[config.mk]
export PLATFORM = ihp-sg13g2
export DESIGN_NAME = door_access_controller
export DESIGN_NICKNAME = d
export VERILOG_FILES = /design/src/rtl/door_access_controller.sv
export SDC_FILE = /design/constraint.sdc
export NUM_CORES = 1
export LEC_CHECK = 0
export ABC_AREA = 1
export BUFFER_PORTS_ARGS = -buffer_cell sg13g2_buf_1
export CORE_AREA = 24 24 87 90
export DETAILED_ROUTE_END_ITERATION = 16
export DIE_AREA = 0 0 111 114
export PLACE_DENSITY = 0.78
export SYNTH_ARGS = -nofsm -noshare
export SYNTH_HDL_FRONTEND = slang
export SYNTH_SLANG_ARGS = --single-unit
[constraint.sdc]
create_clock -name clk -period 3.6 [get_ports clk]
set_clock_uncertainty 0.15 [all_clocks]
set_input_delay 0 -clock clk [delete_from_list [all_inputs] [get_ports clk]]
set_output_delay 0 -clock clk [all_outputs]
set_load 0.03 [all_outputs]
[src/rtl/door_access_controller.sv]
`default_nettype none
// ============================================================================
// Module      : door_access_controller
// Description : Door strike / failed-attempt lockout sequencer fed by the
//               password datapath verdict; optional lockout alarm blink is
//               enabled by defining ALARM_BLINK_EN.
// Revision    : 1.0 - initial release
// ============================================================================
module door_access_controller #(
  parameter int unsigned UNLOCK_TICKS  = 250,
  parameter int unsigned LOCKOUT_TICKS = 1500,
  parameter int unsigned MAX_FAILS     = 3,
  parameter int unsigned CNT_W         = 12
) (
  input  logic       clk,
  input  logic       reset,
  input  logic       tick,
  input  logic       enter,
  input  logic       green_LED,
  input  logic       red_LED,
  output logic       unlock,
  output logic       alarm,
  output logic       locked_out,
  output logic       clear_entry,
  output logic [3:0] fail_count
);

  localparam logic [CNT_W-1:0] UNLOCK_LOAD  = CNT_W'(UNLOCK_TICKS);
  localparam logic [CNT_W-1:0] LOCKOUT_LOAD = CNT_W'(LOCKOUT_TICKS);
  localparam logic [CNT_W-1:0] TIMER_ONE    = CNT_W'(1);
  localparam logic [3:0]       MAX_FC       = 4'(MAX_FAILS);

  typedef enum logic [1:0] {
    IDLE    = 2'd0,
    EVAL    = 2'd1,
    OPEN    = 2'd2,
    LOCKOUT = 2'd3
  } state_t;

  state_t           state_q, state_d;
  logic [CNT_W-1:0] timer_q, timer_d;
  logic [3:0]       fail_count_q, fail_count_d;
  logic             enter_q;
  logic             unlock_q, unlock_d;
  logic             alarm_q, alarm_d;
  logic             locked_out_q, locked_out_d;
  logic             clear_entry_q, clear_entry_d;
  logic             rise;
  logic [3:0]       fail_inc;

  assign rise     = enter & ~enter_q;
  // Saturating increment: the count can never wrap past the lockout threshold.
  assign fail_inc = (fail_count_q < MAX_FC) ? fail_count_q + 4'd1 : fail_count_q;

  always_comb begin
    state_d       = state_q;
    timer_d       = timer_q;
    fail_count_d  = fail_count_q;
    unlock_d      = unlock_q;
    alarm_d       = alarm_q;
    locked_out_d  = locked_out_q;
    clear_entry_d = 1'b0;

    case (state_q)
      IDLE: begin
        if (rise) begin
          state_d = EVAL;
        end
      end

      EVAL: begin
        clear_entry_d = 1'b1;
        if (green_LED && !red_LED) begin
          fail_count_d = 4'd0;
          timer_d      = UNLOCK_LOAD;
          unlock_d     = 1'b1;
          state_d      = OPEN;
        end else begin
          fail_count_d = fail_inc;
          if (fail_inc == MAX_FC) begin
            timer_d      = LOCKOUT_LOAD;
            alarm_d      = 1'b1;
            locked_out_d = 1'b1;
            state_d      = LOCKOUT;
          end else begin
            state_d = IDLE;
          end
        end
      end

      OPEN: begin
        if (tick) begin
          if (timer_q <= TIMER_ONE) begin
            timer_d  = '0;
            unlock_d = 1'b0;
            state_d  = IDLE;
          end else begin
            timer_d = timer_q - TIMER_ONE;
          end
        end
      end

      LOCKOUT: begin
        if (tick) begin
          if (timer_q <= TIMER_ONE) begin
            timer_d      = '0;
            fail_count_d = 4'd0;
            alarm_d      = 1'b0;
            locked_out_d = 1'b0;
            state_d      = IDLE;
          end else begin
            timer_d = timer_q - TIMER_ONE;
`ifdef ALARM_BLINK_EN
            alarm_d = ~alarm_q;
`else
            alarm_d = 1'b1;
`endif
          end
        end
      end

      default: begin
        state_d = IDLE;
      end
    endcase
  end

  always_ff @(posedge clk or negedge reset) begin
    if (!reset) begin
      state_q       <= IDLE;
      timer_q       <= '0;
      fail_count_q  <= 4'd0;
      enter_q       <= 1'b0;
      unlock_q      <= 1'b0;
      alarm_q       <= 1'b0;
      locked_out_q  <= 1'b0;
      clear_entry_q <= 1'b0;
    end else begin
      state_q       <= state_d;
      timer_q       <= timer_d;
      fail_count_q  <= fail_count_d;
      enter_q       <= enter;
      unlock_q      <= unlock_d;
      alarm_q       <= alarm_d;
      locked_out_q  <= locked_out_d;
      clear_entry_q <= clear_entry_d;
    end
  end

  assign unlock      = unlock_q;
  assign alarm       = alarm_q;
  assign locked_out  = locked_out_q;
  assign clear_entry = clear_entry_q;
  assign fail_count  = fail_count_q;

endmodule
`default_nettype wire

# Word level (Yosys, flattened, before mapping)
# Index checks and enable logic that the tools add are counted.
# totals
ff_bits	23
latch_bits	0
mem_bits_rw	0
romBits	0
inputBits	6
out_inout_bits	8
word_cells	69
memories	0
# classes
addsub	2
multipliers	0
div_mod_pow	0
n_lt_le_gt_ge	2
n_eq_ne	15
shifts	0
n_mux	27
bitwise_logic	2
n_reduce_logical	13
# ops
operator	n
$mux W12	4
$pmux W12 S2	1
$mux W4	4
$ne A2 B2 Y1 const B	8
$le A12 B1 Y1 const B	1
$sub A12 B1 Y12 const B	1
$mux W2	5
$reduce_and A3 Y1	3
$mux W1	8
$pmux W4 S2	1
$reduce_and A4 Y1	2
$pmux W1 S2	3
$pmux W2 S3	1
$reduce_bool A2 Y1	3
$reduce_and A5 Y1	1
$add A4 B1 Y4 const B	1
$eq A2 B2 Y1 const B	2
$eq A4 B2 Y1 const B	1
$lt A4 B2 Y1 const B	1
$ne A2 B1 Y1 const B	2
$ne A3 B3 Y1 const B	1
$eq A2 B1 Y1 const B	1
$logic_not A2 Y1	1
$reduce_or A2 Y1	1
4 further kinds	4

# Logic depth before layout (Yosys ltp)
# Gate-level depths: netlist of run 1.
# logic_depth
ltp_word	6
mapped_depth	10
mapped_depth_nobuf	10

# Worst setup path after synthesis of run 1
# No wires, ideal clock.
# synth_timing
path_kind	reg-to-reg
start	register fail_count_q[2] (netlist: fail_count[2])
end	register timer_q[2]
setup_ns	0.127
arrival_time_ns	0.873
required_time_ns	3.323
setup_slack_ns	2.450
stages_incl_launch_ff	9
n_path_buf	1
period_less_slack_ns	1.150
path_cell_list	dfrbpq_1 > nor2_1 > nand3_1 > nand3_1 > buf_4 > inv_2 > a21oi_2 > o21ai_1 > o21ai_1
# synth_between
elab_chain_cells	5
elab_cells_between_ends	6
classes_between	add/sub (1); order compare (1); eq/ne (2); mux (1); reduce/logical (1)
# synth_rtl
element	line	rtl
start: declaration	42	logic [3:0] fail_count_q, fail_count_d;
start signal: assignment	141	fail_count_q <= fail_count_d;
$add A4 B1 Y4 or $lt A4 B2 Y1 (tied branches)	53	assign fail_inc = (fail_count_q < MAX_FC) ? fail_count_q + 4'd1 : fail_count_q;
$mux W4 (*)	53	
$eq A4 B2 Y1 (*)	80	if (fail_inc == MAX_FC) begin
$ne A3 B3 Y1 (no line) (*)	n/a	
$reduce_and A3 Y1 (no line) (*)	n/a	
end signal: assignment	140	timer_q <= timer_d;
end: declaration	41	logic [CNT_W-1:0] timer_q, timer_d;
# Every way passes the cells marked *; elsewhere a longest branch is shown, timed or not.
# A chain may end at the register's enable or synchronous reset.

# Final worst setup path of run 1
# layout_timing
start	input red_LED
end	register timer_q[2]
# layout_between
elab_chain_cells	4
elab_cells_between_ends	6
classes_between	eq/ne (1); mux (2); reduce/logical (3)
# layout_rtl
element	line	rtl
start: declaration	20	input logic red_LED,
$logic_not A1 Y1 (*)	73	if (green_LED && !red_LED) begin
$logic_and A1 B1 Y1 (*)	73	
$ne A3 B3 Y1 (no line) or $mux W12 (tied branches)	n/a	
$reduce_and A3 Y1 (no line) or $pmux W12 S2 (tied branches)	n/a	
# Marked as above.

==> results.toml, run 1 <==
[global_route]
overflow = 0
grt_max_degree = 9
grtUsageTotal_pct = 4.790
grt_pass1_vias = 1061
metal3_usage_pct = 7.190
antenna_found_initial = 0
grt_pass1_wl_um = 6559
top_usage_layer = "Metal2"
metal2_usage_pct = 12.50
use_metal4_pct = 0.2314

[worst_setup_path]
critical_path_class = "primary input to register"
end_kind = "register"
cp_data_arrival_time_ns = 1.34
cp-start-kind = "primary input"
cp.required_ns = 3.51
slowest_stage = "dlygate4sd3_1"
path_common_cell = "o21ai_1"
cp_cell_sequence = "dlygate4sd3_1 -> buf_1 -> nor2b_1 -> nand2_1 -> nand3_1 -> inv_2 -> a21oi_2 -> o21ai_1 -> o21ai_1"
cp_max_fo = 8
max_stage_delay_ns = 0.36

[timing]
hold_ws_ns = 0.003506
fanout_violations = 0
rsz0062_at_grt = "no"
hold_violations = 0
tns_ns = 0
max_freq_mhz = 699.5
slew_headroom_pct = 88.01
worst_pin_slew_ns = 0.3006
period_share_pct = 39.71
maxSlewViolCount = 0
period_minus_slack_ns = 1.430
fin_ws_ns = 2.170
setup_violations = 0

[synth]
avgSynthCellArea_um2 = 14.64
syn_area_um2 = 2152
synth_area_leaders = "dfrbpq_1 (52%), nand2_1 (8.8%), o21ai_1 (6.7%), inv_1 (5.6%), a21oi_1 (4.2%)"
synthesis.nets = 153
synth_seq_area_share_pct = 52.37
yosysTopAreaCell = "dfrbpq_1"
synth.distinct_cells = 20
ys_seq_elements = 23
netlist_top_cells_count = "nand2_1 (26), dfrbpq_1 (23), inv_1 (22)"
synth_top_area_share_pct = 52.37
synthCells = 147
synth_most_common_cell = "nand2_1"
ys_warn_count = 1
synth_flop_cell = "dfrbpq_1"

[clocking]
cts_tree = "done"
clock-sinks = 23
ctsLongestPathBuffers = 2
ctsResizeCount = 0
root_buffer = "buf_2"
clk_latency_ns = 0.20
clk_pin_slew_worst_paths_ns = 0.07
htree_levels = 2
cts_made_buffers = 5

[finish]
final_util_pct = 61.88
fin_area_um2 = 2353
n_antenna_cell = 0
drive_above_1_share_pct = 8.187
area_growth_pct = 9.359
instances_no_fill = 171
nets = 178

[detailed_routing]
first_pass_iters = 4
wl_per_cell_um = 22.99
vias = 1029
drtIter0Drc = 81
wirelength_um = 3931
drc = 0
drtAntennaViolNets = 0
routed_via_density = 6.018

[floorplanning]
core-area_um2 = 3803
initial_core_util_pct = 56.58
pin_count = 14
dieArea_um2 = 12650
fp.dieH_um = 114
fp-row-count = 16
n_tap_cell = 0
die_w_um = 111

[place]
preCtsSetupSlack_ns = 2.207
gp_congestion = 0.4866
portBuffers = 13
hpwl_um = 3038
numPlacedInstances = 162
placed_cell_area_um2 = 2253

[status]
outcome = "finished clean"

[pwr]
ir_drop_mv = 1.125
pwr_density_cell_nw_per_um2 = 225.1
power_mw = 0.5298
power_leakage_nw = 100.3

[run]
cap_violations = 0

[hold_path]
hold_path.class = "primary input to register"
-- final cells by class --
| class | instances | area [um^2] |
|---|---|---|
| flip-flops and latches | 23 | 1127 |
| multi-input cells | 98 | 869.1 |
| inverters | 25 | 141.5 |
| repair buffers | 19 | 165.1 |
| fillers | 212 | 1450 |
| clock inverters | 1 | 5.443 |
| clock buffers | 5 | 45.36 |
-- where the power goes --
| group | switching, mW | total [mW] | internal (mW) |
|---|---|---|---|
| Combinational | 0.0425 | 0.0682 | 0.0257 |
| Clock | 0.0539 | 0.0827 | 0.0287 |
| Sequential | 0.0137 | 0.379 | 0.365 |
| Total | 0.110 | 0.530 | 0.420 |
-- timing repair --
action                                 4_1_cts  5_1_grt
setup buffers                                0        0
hold buffers                                 3        0
endpoints found under the hold margin        7        0
-- cells in the final DEF, fill, tap and decap left out, drive strengths merged, types with 5 or more instances in the layout --
| cell | count |
|---|---|
| nand2 | 27 |
| inv | 26 |
| dfrbpq | 23 |
| buf | 21 |
| o21ai | 16 |
| nor2 | 14 |
| a21oi | 11 |
| nor2b | 7 |
| nand3 | 6 |
| a22oi | 5 |
-- worst max-delay path, delay by kind of cell --
kind | cells | cell delay [ns]
AOI/OAI and AO/OA | 3 | 0.23
buffers and inverters | 3 | 0.57
and+or+nand+nor | 3 | 0.55
-- sequential cells by signal (all words and copies together) (netlist names) --
register,flops
alarm,1
clear_entry,1
enter_q,1
fail_count,4
locked_out,1
state_q,2
timer_q,12
unlock,1
-- routing by layer --
metal   wire [um]  share of wire [%]  up-vias
Metal4        160                4.1        0
Metal5          0                  0        -
Metal3       1732                 44       25
Metal2       2038                 52      462
Metal1          -                  -      542
-- cell families (layout without fill, tap and decap cells) --
logic type             Yosys count  in the layout  synth area share, %
AND/OR/NAND/NOR                 64             64                24.88
AO/OA/AOI/OAI                   32             32                14.16
buffers and inverters           26             50                7.252
flip-flops                      23             23                52.37
XOR/XNOR                         2              2                1.349
-- final timing paths --
check                       startpoint           to  slack, ns  cells past startpoint
max                            red_LED   timer_q[2]       2.17                      9
min                          green_LED       unlock      0.004                      4
max reg2reg                 state_q[1]   timer_q[9]       2.19                      6
min reg2reg                timer_q[11]  timer_q[11]       0.14                      2
max in group asynchronous        reset   timer_q[2]       2.95                      3
min in group asynchronous        reset   locked_out       0.05                      2
Note: power is estimated with default switching activity, not from simulation.
==> run 2: changes to the inputs <==
- clock period: 3.6 -> 1.39 ns (I/O delays scaled with it)
==> results.toml, run 2 (same netlist as run 1, synthesis figures left out) <==
[finish]
nFillCells = 201
final_common_cell = "nand2_1"
most-common-layout-cells = "nand2_1 (26), inv_1 (23), dfrbpq_1 (23), buf_1 (22), o21ai_1 (16)"
largest_reg_flops = 12
drive_above_1_share_pct = 8.989
nets = 185
area_growth_pct = 12.06
regMostFlops = "timer_q"
n_antenna_cell = 0

[run]
cap_violations = 0

[floorplanning]
initial_core_util_pct = 56.58
dieArea_um2 = 12650
die_w_um = 111
fp.dieH_um = 114
n_tap_cell = 0
pin_count = 14
core-area_um2 = 3803
fp-row-count = 16

[detailed_routing]
wl_metal4_um = 222
wl_metal2_um = 1899
wl_per_cell_um = 21.43
drtIter0Drc = 126
drc = 0
routed_via_density = 6.202
drtAntennaViolNets = 0
wl_metal3_um = 1692
vias = 1104
wirelength_um = 3814
first_pass_iters = 4

[timing]
period_share_pct = 94.91
fin_ws_ns = 0.07079
maxSlewViolCount = 0
fanout_violations = 0
slew_headroom_pct = 90.45
setup_violations = 0
hold_ws_ns = 0.04596
worst_pin_slew_ns = 0.2394
tns_ns = 0
max_freq_mhz = 758.0
hold_violations = 0
period_minus_slack_ns = 1.319

[clocking]
root_buffer = "buf_2"
cts_made_buffers = 5
clock-sinks = 23
cts_tree = "done"
htree_levels = 2
ctsLongestPathBuffers = 2
clk_pin_slew_worst_paths_ns = 0.07
clk_latency_ns = 0.20

[worst_setup_path]
cp_data_arrival_time_ns = 1.26
ff2ff_setup_slack_ns = 0.07
critPathBufInv = 1
cp.required_ns = 1.33
crit_cells = 8
critical_path_class = "register to register"
max_stage_delay_ns = 0.23
rr_worst_depth = 8
end_kind = "register"
cp_max_fo = 5
critPathTopFamily = "simple AND/OR/NAND/NOR gates"
cp-start-kind = "register"
slowest_stage = "dfrbpq_1"
cp_cell_sequence = "nor2_2 -> nand3_1 -> nor2_1 -> nand2_2 -> buf_1 -> nor3_1 -> nand2b_1 -> a21oi_1"

[pwr]
ir_drop_mv = 5.161
pwr_density_cell_nw_per_um2 = 569.2
power_leakage_nw = 98.03

[place]
hpwl_um = 2813
preCtsSetupSlack_ns = 0.06595
gp_congestion = 0.4737
portBuffers = 13

[global_route]
grt_pass1_wl_um = 6271
antenna_found_initial = 0
grt_max_degree = 9
grt_pass1_vias = 1044
grtUsageTotal_pct = 4.511
overflow = 0

[hold_path]
hold_path.class = "primary input to register"
holdPathStages = 5

[status]
outcome = "finished clean"
run 2: changes by cell type in the layout (fill, tap and decap cells not counted):
cell     change
buf_1        +6
a21oi_1      -1
a21oi_2      +1
buf_2        +1
run 2: timing repair:
action,4_1_cts,5_1_grt
gates resized for setup,0,1
hold buffers,3,0
endpoints found under the hold margin,12,0
endpoints found under the setup margin,0,8
setup buffers,0,5
run 2: path summary, 6_finish.rpt:
path / start / to
max: timer_q[7] / fail_count[1]
min: red_LED / unlock
max reg2reg: timer_q[7] / fail_count[1]
min reg2reg: fail_count[3] / fail_count[3]
max in group asynchronous: reset / enter_q
min in group asynchronous: reset / timer_q[9]
run 2: layer usage:
| metal | track usage, % | up-vias | share of wire, % |
|---|---|---|---|
| Metal2 | 11.76 | 498 | 50 |
| Metal4 | 0 | 0 | 5.8 |
| Metal5 | 0 | - | 0 |
| Metal3 | 6.934 | 50 | 44 |
| Metal1 | - | 556 | - |
run 2: worst min-delay path, delay by kind of cell:
| family | cells | cell delay (ns) |
|---|---|---|
| buf+inv | 2 | 0.17 |
| simple gates | 3 | 0.20 |
run 2: layout make-up:
cell class              count  area (um^2)  area share (%)
clock buffers               5        45.36           1.881
clock inverters             1        5.443          0.2257
inverters                  25        141.5           5.869
multi-input cells          98        874.5           36.27
flip-flops and latches     23         1127           46.73
repair buffers             26        217.7           9.029
run 2: per-stage QoR:
step	area [um^2]	std cells	util, %	total power, mW
detailed placement	2268	164	59.64	1.163
global placement	2268	164	59.64	1.159
floorplan	2152	147	-	1.115
CTS	2368	173	62.26	1.368
finish	2411	178	63.41	1.372
global route	2411	178	63.41	1.430
run 2: power by group:
part | switching [mW] | internal, mW
combinational | 0.112 | 0.0680
sequential | 0.0351 | 0.946
clock | 0.137 | 0.0743
total | 0.284 | 1.09
==> run 3: changes to the inputs <==
- BUFFER_PORTS_ARGS: -buffer_cell sg13g2_buf_1 -> -buffer_cell sg13g2_buf_2
- RECOVER_POWER: default -> 100
==> results.toml, run 3 (same netlist as run 1, synthesis figures left out) <==
[finish]
n_antenna_cell = 0
drive_above_1_share_pct = 11.86
final_common_cell = "nand2_1"
area_growth_pct = 12.65
most-common-layout-cells = "nand2_1 (25), inv_1 (23), dfrbpq_1 (23), buf_1 (18), o21ai_1 (16)"
largest_reg_flops = 12
nFillCells = 216
fin_area_um2 = 2424
nets = 184
regMostFlops = "timer_q"

[detailed_routing]
drtIter0Drc = 86
wl_metal4_um = 168
drtAntennaViolNets = 0
wl_metal2_um = 1913
wirelength_um = 3861
first_pass_iters = 4
wl_per_cell_um = 21.81
vias = 1075
drc = 0
wl_metal3_um = 1779
routed_via_density = 6.073

[global_route]
metal3_usage_pct = 7.332
top_usage_layer = "Metal2"
metal2_usage_pct = 11.26
grt_pass1_wl_um = 6249
grtUsageTotal_pct = 4.536
antenna_found_initial = 0
overflow = 0
grt_pass1_vias = 1099
grt_max_degree = 9
use_metal4_pct = 0.07713

[floorplanning]
pin_count = 14
dieArea_um2 = 12650
die_w_um = 111
fp.dieH_um = 114
n_tap_cell = 0
core-area_um2 = 3803
fp-row-count = 16
initial_core_util_pct = 56.58

[timing]
slew_headroom_pct = 90.61
period_minus_slack_ns = 1.287
setup_violations = 0
period_share_pct = 92.62
max_freq_mhz = 776.8
tns_ns = 0
maxSlewViolCount = 0
hold_violations = 0
worst_pin_slew_ns = 0.2354
fanout_violations = 0

[hold_path]
hp-start = "red_LED"
worstHoldEndpoint = "state_q[0]"
holdPathStages = 5
hold_path.class = "primary input to register"

[worst_setup_path]
max_stage_delay_ns = 0.23
cp_cell_sequence = "nor2_2 -> nand4_1 -> buf_1 -> nor4_2 -> nand2b_1 -> nand2_1 -> nand2_1 -> nand2_1"
critPathBufInv = 1
path_common_cell = "nand2_1"
critPathTopFamily = "simple AND/OR/NAND/NOR gates"
critical_path_class = "register to register"
cp.required_ns = 1.33
r2r_end = "timer_q[8]"
ff2ff_setup_slack_ns = 0.10
cp_data_arrival_time_ns = 1.23
cp_max_fo = 5
rr_worst_depth = 8
cp-start-kind = "register"
end_kind = "register"
r2r-start = "timer_q[1]"
slowest_stage = "dfrbpq_1"

[place]
gp_congestion = 0.4727
placed_cell_area_um2 = 2299
portBuffers = 13
hpwl_um = 2908

[clocking]
clock-sinks = 23
clk_pin_slew_worst_paths_ns = 0.06
root_buffer = "buf_2"
clk_latency_ns = 0.21
cts_made_buffers = 5
ctsLongestPathBuffers = 2
cts_tree = "done"
htree_levels = 2

[pwr]
power_leakage_nw = 95.97
ir_drop_mv = 4.558
pwr_density_cell_nw_per_um2 = 568.6

[run]
cap_violations = 0

[status]
outcome = "finished clean"
-- run 3: worst max-delay path by stage --
stage / start / end / cells past startpoint
2_1_floorplan: fail_count[2] / timer_q[2] / 8
4_1_cts: timer_q[1] / timer_q[10] / 7
5_1_grt: timer_q[7] / fail_count[1] / 9
3_5_place_dp: timer_q[0] / timer_q[10] / 8
3_3_place_gp: timer_q[1] / timer_q[10] / 8
6_report: timer_q[1] / timer_q[8] / 8
-- run 3: final cells by class --
class,count,area [um^2],area share (%)
clock buffer,5,45.36,1.871
clock inverter,1,5.443,0.2246
inverter,25,141.5,5.838
multi-input combinational,98,889.1,36.68
sequential,23,1127,46.48
timing repair buffer,25,215.9,8.907
-- run 3: power breakdown --
group | switching (mW) | internal (mW)
combinational | 0.115 | 0.0686
clock | 0.135 | 0.0741
sequential | 0.0391 | 0.946
total | 0.289 | 1.09
-- run 3: timing repair --
item,4_1_cts,5_1_grt
endpoints found under the hold margin,13,0
gates resized for setup,0,3
setup buffers,0,3
hold buffers,3,0
endpoints found under the setup margin,0,8
-- run 3: routing by layer --
| layer | share of wire, % | up-vias |
|---|---|---|
| Metal1 | - | 556 |
| Metal2 | 50 | 487 |
| Metal3 | 46 | 32 |
| Metal4 | 4.4 | 0 |
| Metal5 | 0 | - |
-- run 3: per-stage QoR --
| step | total power [mW] | setup slack, ns | utilization, % | std cells | hold WS, ns |
|---|---|---|---|---|---|
| floorplan | 1.115 | 0.2404 | - | 147 | -0.1178 |
| global placement | 1.165 | 0.1521 | 60.45 | 165 | -0.05473 |
| global route | 1.436 | -0.001338 | 63.74 | 177 | 0.009350 |
| finish | 1.378 | 0.1026 | 63.74 | 177 | 0.01712 |
| detailed placement | 1.172 | 0.1099 | 60.45 | 165 | -0.05188 |
| CTS | 1.380 | 0.08533 | 63.07 | 174 | 0.007154 |
-- run 3: worst reg2reg max path, stage delays in order (launching register included) --
cell      delay (ns)
dfrbpq_1        0.23
nor2_2          0.10
nand4_1         0.16
buf_1           0.15
nor4_2          0.15
nand2b_1        0.11
nand2_1         0.06
nand2_1         0.04
nand2_1         0.04
